===== config.mk =====
export PLATFORM = asap7
export DESIGN_NAME = heartbeat_monitor
export DESIGN_NICKNAME = d
export VERILOG_FILES = /design/src/rtl/heartbeat_monitor.sv
export SDC_FILE = /design/constraint.sdc
export NUM_CORES = 1
export LEC_CHECK = 0
export ABC_AREA = 1
export BUFFER_PORTS_ARGS = -buffer_cell BUFx3_ASAP7_75t_R
export CAP_MARGIN = 20
export CORE_UTILIZATION = 55
export CORNER = TC
export DETAILED_ROUTE_END_ITERATION = 8
export HOLD_SLACK_MARGIN = 10.0
export PLACE_DENSITY_LB_ADDON = 0.1
export SLEW_MARGIN = 20
export SYNTH_ARGS = -nofsm -noshare
export SYNTH_HDL_FRONTEND = slang
export SYNTH_SLANG_ARGS = --single-unit

===== constraint.sdc =====
# times in ps, capacitances in fF
create_clock -name clk -period 335 [get_ports clk]
set_input_delay 16.75 -clock clk [delete_from_list [all_inputs] [get_ports clk]]
set_output_delay 16.75 -clock clk [all_outputs]
set_load 2 [all_outputs]

===== src/rtl/heartbeat_monitor.sv =====
// heartbeat_monitor: receive-side checker for a heartbeat source that should
// pulse once every 2^N cycles. Measures each inter-beat interval, locks after
// a run of good beats, flags early beats and missed beats, and declares the
// source lost after too many consecutive misses.
module heartbeat_monitor #(
    parameter int N          = 8,   // expected period is 2^N cycles
    parameter int TOL        = 2,   // accepted deviation from the period, in cycles
    parameter int LOCK_COUNT = 4,   // consecutive good intervals needed to lock
    parameter int MISS_LIMIT = 2    // consecutive misses that declare the source lost
) (
    input  logic         clk,
    input  logic         reset,
    input  logic         in,
    output logic         alive,
    output logic         lost,
    output logic         early,
    output logic         late,
    output logic [N+1:0] period,
    output logic [15:0]  beats
);

    // Interval counter is two bits wider than the period so that it can hold
    // P+TOL and still has headroom to saturate while the source is lost.
    localparam int CW = N + 2;
    localparam int GW = $clog2(LOCK_COUNT + 1);
    localparam int MW = $clog2(MISS_LIMIT + 1);
    localparam int P  = 1 << N;

    localparam logic [CW-1:0] CNT_LO      = CW'(P - TOL);
    localparam logic [CW-1:0] CNT_HI      = CW'(P + TOL);
    // After a timeout the count restarts as if a beat had arrived exactly at
    // P, so the next expected beat is still measured against the ideal grid.
    localparam logic [CW-1:0] CNT_ANCHOR  = CW'(TOL + 1);
    localparam logic [CW-1:0] CNT_ONE     = CW'(1);
    localparam logic [CW-1:0] CNT_MAX     = {CW{1'b1}};
    localparam logic [GW-1:0] GOOD_TARGET = GW'(LOCK_COUNT);
    localparam logic [MW-1:0] MISS_TARGET = MW'(MISS_LIMIT);

    typedef enum logic [1:0] {
        ST_SEARCH = 2'd0,
        ST_TRACK  = 2'd1,
        ST_LOCKED = 2'd2,
        ST_LOST   = 2'd3
    } state_t;

    state_t          state_q,    state_d;
    logic            in_d_q;
    logic [CW-1:0]   cnt_q,      cnt_d;
    logic [GW-1:0]   good_cnt_q, good_cnt_d;
    logic [MW-1:0]   miss_cnt_q, miss_cnt_d;
    logic [CW-1:0]   period_q,   period_d;
    logic [15:0]     beats_q,    beats_d;
    logic            early_q,    early_d;
    logic            late_q,     late_d;
    logic            alive_q,    alive_d;
    logic            lost_q,     lost_d;

    logic            edge_w;
    logic            timeout_w;
    logic            in_window_w;
    logic [GW-1:0]   good_inc_w;
    logic [MW-1:0]   miss_inc_w;
    logic [CW-1:0]   cnt_inc_w;

    // Only rising edges of the heartbeat count; a level held high is one beat.
    assign edge_w      = in & ~in_d_q;
    // A miss is declared when the window closes without a beat; an edge
    // arriving in that same cycle takes priority and is treated as good.
    assign timeout_w   = ~edge_w && (cnt_q == CNT_HI);
    // The counter never exceeds CNT_HI while tracking, so only the lower
    // bound needs testing to tell a good beat from an early one.
    assign in_window_w = (cnt_q >= CNT_LO);
    assign good_inc_w  = good_cnt_q + GW'(1);
    assign miss_inc_w  = miss_cnt_q + MW'(1);
    assign cnt_inc_w   = (cnt_q == CNT_MAX) ? cnt_q : cnt_q + CNT_ONE;

    // Next-state, counter and output decisions for each monitor state.
    always_comb begin
        state_d    = state_q;
        cnt_d      = cnt_inc_w;
        good_cnt_d = good_cnt_q;
        miss_cnt_d = miss_cnt_q;
        period_d   = period_q;
        beats_d    = beats_q;
        early_d    = 1'b0;
        late_d     = 1'b0;

        case (state_q)
            ST_SEARCH: begin
                if (edge_w) begin
                    // First beat only starts the measurement.
                    state_d = ST_TRACK;
                    cnt_d   = CNT_ONE;
                end else if (timeout_w) begin
                    late_d     = 1'b1;
                    cnt_d      = CNT_ANCHOR;
                    miss_cnt_d = miss_inc_w;
                    if (miss_inc_w >= MISS_TARGET) begin
                        state_d = ST_LOST;
                    end
                end
            end

            ST_TRACK, ST_LOCKED: begin
                if (edge_w) begin
                    cnt_d    = CNT_ONE;
                    period_d = cnt_q;
                    if (in_window_w) begin
                        beats_d    = beats_q + 16'd1;
                        miss_cnt_d = '0;
                        if (state_q == ST_TRACK) begin
                            good_cnt_d = good_inc_w;
                            if (good_inc_w >= GOOD_TARGET) begin
                                state_d = ST_LOCKED;
                            end
                        end
                    end else begin
                        // An early beat breaks the run of good intervals.
                        early_d    = 1'b1;
                        good_cnt_d = '0;
                        state_d    = ST_TRACK;
                    end
                end else if (timeout_w) begin
                    late_d     = 1'b1;
                    cnt_d      = CNT_ANCHOR;
                    miss_cnt_d = miss_inc_w;
                    if (state_q == ST_TRACK) begin
                        good_cnt_d = '0;
                    end
                    if (miss_inc_w >= MISS_TARGET) begin
                        state_d = ST_LOST;
                    end
                end
            end

            ST_LOST: begin
                // Timeouts are ignored here and the counter simply saturates;
                // any beat restarts tracking from scratch.
                if (edge_w) begin
                    state_d    = ST_TRACK;
                    cnt_d      = CNT_ONE;
                    good_cnt_d = '0;
                    miss_cnt_d = '0;
                end
            end

            default: begin
                state_d = ST_SEARCH;
            end
        endcase

        alive_d = (state_d == ST_LOCKED);
        lost_d  = (state_d == ST_LOST);
    end

    // State, edge-detect and interval counters.
    always_ff @(posedge clk or posedge reset) begin
        if (reset) begin
            state_q    <= ST_SEARCH;
            in_d_q     <= 1'b0;
            cnt_q      <= '0;
            good_cnt_q <= '0;
            miss_cnt_q <= '0;
        end else begin
            state_q    <= state_d;
            in_d_q     <= in;
            cnt_q      <= cnt_d;
            good_cnt_q <= good_cnt_d;
            miss_cnt_q <= miss_cnt_d;
        end
    end

    // Registered outputs, cleared immediately by reset.
    always_ff @(posedge clk or posedge reset) begin
        if (reset) begin
            period_q <= '0;
            beats_q  <= '0;
            early_q  <= 1'b0;
            late_q   <= 1'b0;
            alive_q  <= 1'b0;
            lost_q   <= 1'b0;
        end else begin
            period_q <= period_d;
            beats_q  <= beats_d;
            early_q  <= early_d;
            late_q   <= late_d;
            alive_q  <= alive_d;
            lost_q   <= lost_d;
        end
    end

    assign alive  = alive_q;
    assign lost   = lost_q;
    assign early  = early_q;
    assign late   = late_q;
    assign period = period_q;
    assign beats  = beats_q;

endmodule


==> results of run 1 <==
==> worst paths after layout <==
kind,slack [ps],startpoint,end,cells after the start
min in group clk,24,in,in_d_q$_DFF_PP0_,5
hold / removal,12,reset,period[2]$_DFFE_PP0P_,3
setup / recovery,28,cnt_q[2]$_DFF_PP0_,alive$_DFF_PP0_,8
max in group asynchronous,270,reset,good_cnt_q[0]$_DFFE_PP0P_,3
hold reg to reg,61,beats[14]$_DFFE_PP0P_,beats[14]$_DFFE_PP0P_,1
setup reg to reg,28,cnt_q[2]$_DFF_PP0_,alive$_DFF_PP0_,8
==> Yosys cell counts <==
master / number / share of area [%]
AND4x1: 2 / 0.52
TIEHIx1: 1 / 0.11
OAI21x1: 13 / 3.9
BUFx6f: 2 / 0.74
BUFx2: 3 / 0.56
NOR3x1: 5 / 2.0
OA31x2: 1 / 0.56
INVx1: 51 / 5.7
XOR2x2: 18 / 7.4
AO21x1: 17 / 3.8
AOI21x1: 8 / 2.4
XNOR2x2: 1 / 0.41
OR3x1: 3 / 0.67
NOR2x1: 29 / 6.5
OR5x1: 1 / 0.30
AND2x4: 1 / 0.37
DFFASRHQNx1: 48 / 46
OA21x2: 3 / 0.78
NAND2x1: 20 / 4.5
AND2x2: 13 / 2.9
NAND2x2: 4 / 1.5
NAND3x1: 6 / 2.5
NOR2x2: 3 / 1.1
INVx2: 4 / 0.60
AND3x1: 14 / 3.1
OR2x2: 2 / 0.45
OR4x1: 1 / 0.26
==> registers in the layout, indices dropped and copies added, names as in the netlist, 2 cells and up <==
name        cells
good_cnt_q      3
period         10
beats          16
cnt_q          10
state_q         2
miss_cnt_q      2
==> per-layer routing <==
metal  track usage, %  vias up
M5               2.08        0
M2               16.4     1332
M3               14.7       86
M1                  -      974
M4               2.33       22
M6                  0        0
M7                  0        -
==> repair_timing <==
action	4_1_cts	5_1_grt
setup buffers	0	0
endpoints found under the hold margin	52	0
hold buffers	5	0
==> final cells by class <==
type | instances | area (um^2)
inverter | 55 | 2.48
tap | 60 | 1.75
sequential | 48 | 18.2
tie | 48 | 2.10
multi-input combinational | 165 | 17.9
clock buffer | 7 | 0.642
clock inverter | 1 | 0.0729
timing repair buffer | 42 | 3.60
fill | 382 | 21.0
==> logic make-up after synthesis <==
group / synth area share (%)
buf+inv: 7.59
simple gates: 26.7
compound gates: 11.4
xor+xnor: 7.78
other cells: 0.112
flops: 46.5
==> cell usage in the layout, fill, tap and decap left out <==
cell	netlist	final
AO21x1	17	17
NOR3x1	5	5
DFFASRHQNx1	48	48
NAND3x1	6	6
AND2x2	13	13
NOR2x2	3	3
OR2x2	2	2
AND3x1	14	14
OR4x1	1	1
OA31x2	1	1
BUFx10	0	1
BUFx2	3	11
OR3x1	3	3
INVx1	51	50
NAND2x1	20	20
OA21x2	3	3
INVx3	0	1
OAI21x1	13	13
INVx2	4	5
NAND2x2	4	4
TIEHIx1	1	48
BUFx3	0	37
XNOR2x2	1	1
XOR2x2	18	18
OR5x1	1	1
AND4x1	2	2
AND2x4	1	1
AOI21x1	8	8
NOR2x1	29	29
==> power by group <==
part / leakage [nW] / internal [mW] / total, mW / switching [mW]
Clock: 0.793 / 0.0319 / 0.0848 / 0.0529
Combinational: 27.6 / 0.0398 / 0.0896 / 0.0498
Sequential: 7.62 / 0.133 / 0.145 / 0.0123
==> critical path: cells and delay by family, from the launching register on <==
family | cells | cell delay, ps
flops | 1 | 86
simple gates | 5 | 127
buf+inv | 1 | 24
compound gates | 2 | 55
==> metrics by stage <==
step / worst slack, ps / cell area (um^2) / std cells
4_1_cts: 28.3 / 46.8 / 426
3_3_place_gp: 42.2 / 45.7 / 413
3_5_place_dp: 34.6 / 45.7 / 413
5_1_grt: 18.5 / 46.8 / 426
6_report: 27.8 / 46.8 / 426
2_1_floorplan: 50.2 / 41.2 / 321
==> metrics.yaml, run 1 <==
timing:
  finalSetupViolCount: 0
  max_freq_mhz: 3250
  hold_violations: 0
  post-route-min-period_ps: 307
  finClkSkew_ps: 6.21
  fin_hold_ws_ps: 11.5
  tightest_slew_ps: 214
  rsz0062_at_grt: "false"
  drv_slew: 0
  finalCritPeriodShare_pct: 91.7
  slew_headroom_pct: 33.0
  tns_ps: 0
clocking:
  cts_tree: "done"
  insertion_delay_ps: 57
  cts.clk_slew.worst_paths_ps: 43
  clockBufferDepth: 2
  clk_root_buffer_cell: "BUFx2"
  cts_sinks: 48
  cts_resized: 0
  cts-htree-levels: 2
  numCtsBuffers: 5
setup_path:
  worstPathCellList: "NOR2x2 -> NAND2x2 -> OAI21x1 -> NAND2x2 -> INVx2 -> OAI21x1 -> NAND2x1 -> AND2x2"
  critPathMaxFanout: 12
  crit_arrival_ps: 350
  worstPathRequired_ps: 377
  crit_path_start_kind: "register"
  cp_slowest_cell: "DFFASRHQNx1"
  slowest_delay_ps: 86
  end_kind: "register"
  worstSetupPathType: "register to register"
detailed_routing:
  highest_layer: "M5"
  first_pass_iters: 3
  wl_m3_um: 315
  via_per_inst: 5.67
  drt_iter0_markers: 81
  ant_nets: 0
  m2_length_um: 243
  wl_m4_um: 41
  drc: 0
  post_drt_wl_per_cell_um: 1.44
  vias: 2414
  wirelength_um: 615
global_route:
  grt_pass1_vias: 2242
  grt_usage_pct: 7.27
  grt_pass1_wl_um: 1030
  gr-total-overflow: 0
  grt_max_degree: 49
die:
  die-height_um: 10.4
  pin_count: 33
  start_util_pct: 57.8
  die_w_um: 10.4
  core_um2: 67.8
  dieArea_um2: 109
  placementRows: 30
pwr:
  p_leak_nw: 36.0
  powerDensity_nw_per_um2: 6830
  power_uw: 320
  ir_worst_vdd_uv: 1910
synthesis:
  syn-cell-area_um2: 39.2
  synth_cells: 274
  yosys_warnings: 1
  synth-seq-cells: 48
  synthDistinctLibCells: 27
  ys_seq_area_share_pct: 46.5
  syn_area_per_cell_um2: 0.143
placement:
  numPortBuffers: 32
  globalplace.congestion: 0.528
  dpl.hpwl_um: 480
hold_path:
  worstHoldPathType: "input port to async pin"
final_layout:
  fin_util_pct: 69.0
  nets: 368
  synthToLayoutAreaGrowth_pct: 19.5
  drive_above_1_share_pct: 27.6
  n_antenna_cell: 0
flow_run:
  maxCapViolCount: 0
outcome:
  outcome: "finished clean"
(Power assumes the default switching activity.)
==> inputs of run 2 (changes only) <==
==> constraint.sdc (replaced) <==
# times in ps, capacitances in fF
create_clock -name clk -period 340 [get_ports clk]
set_input_delay 17 -clock clk [delete_from_list [all_inputs] [get_ports clk]]
set_output_delay 17 -clock clk [all_outputs]
set_load 2 [all_outputs]
==> run 2 against run 1 <==
Compared with the run above:
- final cell count fell by 0.23%
- sequential power hardly changed
- first-iteration DRC count is 47% lower
- setup slack got worse by 7.7 ps
- worst hold slack better by 6.6 ps
- routed wire length rose by 3.6%
- die area stayed put
- global-route usage grew 0.18 points
- cell area hardly changed
- critical path type unchanged
- critical endpoint unchanged
==> metrics.yaml, run 2 (synthesis results as in run 1) <==
timing:
  tns_ps: 0  # unchanged
  rsz0062_at_grt: "false"  # unchanged
  max_freq_mhz: 3130  # was 3250 MHz
  finalSetupViolCount: 0  # unchanged
  tightest_slew_ps: 206  # was 214 ps
  finClkSkew_ps: 6.24  # was 6.21 ps
  post-route-min-period_ps: 320  # was 307 ps
  drv_slew: 0  # unchanged
  finalCritPeriodShare_pct: 94.1  # was 91.7%
  slew_headroom_pct: 35.5  # was 33.0%
  hold_violations: 0  # unchanged
setup_path:
  slowest_delay_ps: 91  # was 86 ps
  crit_arrival_ps: 361  # was 350 ps
  r2r_slack_ps: 20  # was 28 ps
  cp_slowest_cell: "DFFASRHQNx1"  # unchanged
  crit_start: "state_q[0]$_DFF_PP0_"  # was cnt_q[2]$_DFF_PP0_
  critical_path_buf_inv_count: 1  # unchanged
  crit_path_start_kind: "register"  # unchanged
  rr_startpoint: "state_q[0]$_DFF_PP0_"  # was cnt_q[2]$_DFF_PP0_
  critPathMaxFanout: 12  # unchanged
  cpLargestDelayFamily: "simple AND/OR/NAND/NOR gates"  # unchanged
  worstSetupPathType: "register to register"  # unchanged
  crit_top_cell: "AND2x2"
  r2r_end: "alive$_DFF_PP0_"  # unchanged
  worstPathCellList: "AND2x2 -> NOR2x2 -> AND2x4 -> NAND2x2 -> INVx2 -> OAI21x1 -> NAND2x1 -> AND2x2"  # was NOR2x2 -> NAND2x2 -> OAI21x1 -> NAND2x2 -> INVx2 -> OAI21x1 -> NAND2x1 -> AND2x2
  r2r_cells: 8  # unchanged
  end_kind: "register"  # unchanged
  worstPathRequired_ps: 381  # was 377 ps
placement:
  dp.cells: 412  # was 413
  dpl.hpwl_um: 494  # was 480 um
  numPortBuffers: 32  # unchanged
  globalplace.congestion: 0.530  # was 0.528
die:
  die_w_um: 10.4  # unchanged
  placementRows: 30  # unchanged
  start_util_pct: 57.8  # unchanged
  core_um2: 67.8  # unchanged
  dieArea_um2: 109  # unchanged
  die-height_um: 10.4  # unchanged
  pin_count: 33  # unchanged
final_layout:
  drive_above_1_share_pct: 27.4  # was 27.6%
  fin_util_pct: 69.0  # about the same
  synthToLayoutAreaGrowth_pct: 19.4  # was 19.5%
  layout_commonest_cell: "INVx1"  # unchanged
  layout.cells.non_filler: 425  # was 426
  final_cell_mix: "INVx1, DFFASRHQNx1, TIEHIx1"  # unchanged
  n_antenna_cell: 0  # unchanged
  largest_register_ff_count: 16  # unchanged
  nets: 367  # was 368
pwr:
  p_leak_nw: 35.9  # was 36.0 nW
  ir_worst_vdd_uv: 2240  # was 1910 uV
  powerDensity_nw_per_um2: 6870  # was 6830 nW/um^2
  power_uw: 321  # was 320 uW
clocking:
  cts_resized: 0  # unchanged
  cts.clk_slew.worst_paths_ps: 43  # about the same
  clockBufferDepth: 2  # unchanged
  insertion_delay_ps: 57  # about the same
  clk_root_buffer_cell: "BUFx2"  # unchanged
  ctsHoldBuffers: 5  # unchanged
  cts_tree: "done"  # unchanged
  cts-htree-levels: 2  # unchanged
  cts_sinks: 48  # unchanged
  numCtsBuffers: 5  # unchanged
  postCtsSetupBuffers: 0  # unchanged
detailed_routing:
  wirelength_um: 637  # was 615 um
  drc: 0  # unchanged
  ant_nets: 0  # unchanged
  drt_iter0_markers: 43  # was 81
  via_per_inst: 5.86  # was 5.67
  vias: 2491  # was 2414
  first_pass_iters: 2  # was 3
  post_drt_wl_per_cell_um: 1.50  # was 1.44 um
flow_run:
  maxCapViolCount: 0  # unchanged
global_route:
  grt_pass1_wl_um: 1060  # was 1030 um
  grt_pass1_vias: 2374  # was 2242
  grt_usage_pct: 7.44  # was 7.27%
  grt_max_degree: 49  # unchanged
  gr-total-overflow: 0  # unchanged
hold_path:
  worstHoldPathType: "input port to async pin"  # unchanged
outcome:
  outcome: "finished clean"  # unchanged
==> run 2: changes by cell type in the layout (fill, tap and decap cells not counted), sizes merged <==
cell  previous run  this run
BUF             49        48
==> run 2: how the worst max path moves through the flow <==
stage	endpoint	slack (ps)	depth (start not counted)
finish	alive$_DFF_PP0_	20	8
global route	alive$_DFF_PP0_	10	8
floorplan	beats[3]$_DFFE_PP0P_	55	7
global placement	alive$_DFF_PP0_	37	8
CTS	alive$_DFF_PP0_	22	8
detailed placement	alive$_DFF_PP0_	32	8
==> run 2: per-layer routing <==
metal	vias to the layer above	GRT usage, %	wire, um
M3	127	15.6	325
M1	972	-	-
M2	1368	15.9	242
M4	24	2.55	49
M7	-	0	0
M5	0	2.23	19
M6	0	0	0
==> run 2: metrics by stage <==
step           instance area, um^2  setup WS, ps  hold slack [ps]
6_report                      46.8          20.0             18.2
5_1_grt                       46.8          10.2             19.6
4_1_cts                       46.8          21.7             20.6
3_5_place_dp                  45.6          31.6             23.4
3_3_place_gp                  45.6          36.6             23.1
2_1_floorplan                 41.2          55.2             6.62
==> run 2: area by class of cell <==
cell class              instances  area, um^2
clock inverters                 1      0.0729
well taps                      60        1.75
inverters                      55        2.48
clock buffers                   7       0.714
flip-flops and latches         48        18.2
multi-input cells             165        17.9
fillers                       365        21.0
tie cells                      48        2.10
repair buffers                 41        3.51
==> run 2: power by group <==
group | switching (mW) | leakage, nW | internal (mW)
Sequential | 0.0124 | 7.62 | 0.131
Clock | 0.0525 | 0.895 | 0.0359
Combinational | 0.0504 | 27.4 | 0.0392
==> run 2: worst min-delay path: stages <==
cell,delay (ps)
BUFx2,15
BUFx3,17
INVx2,75
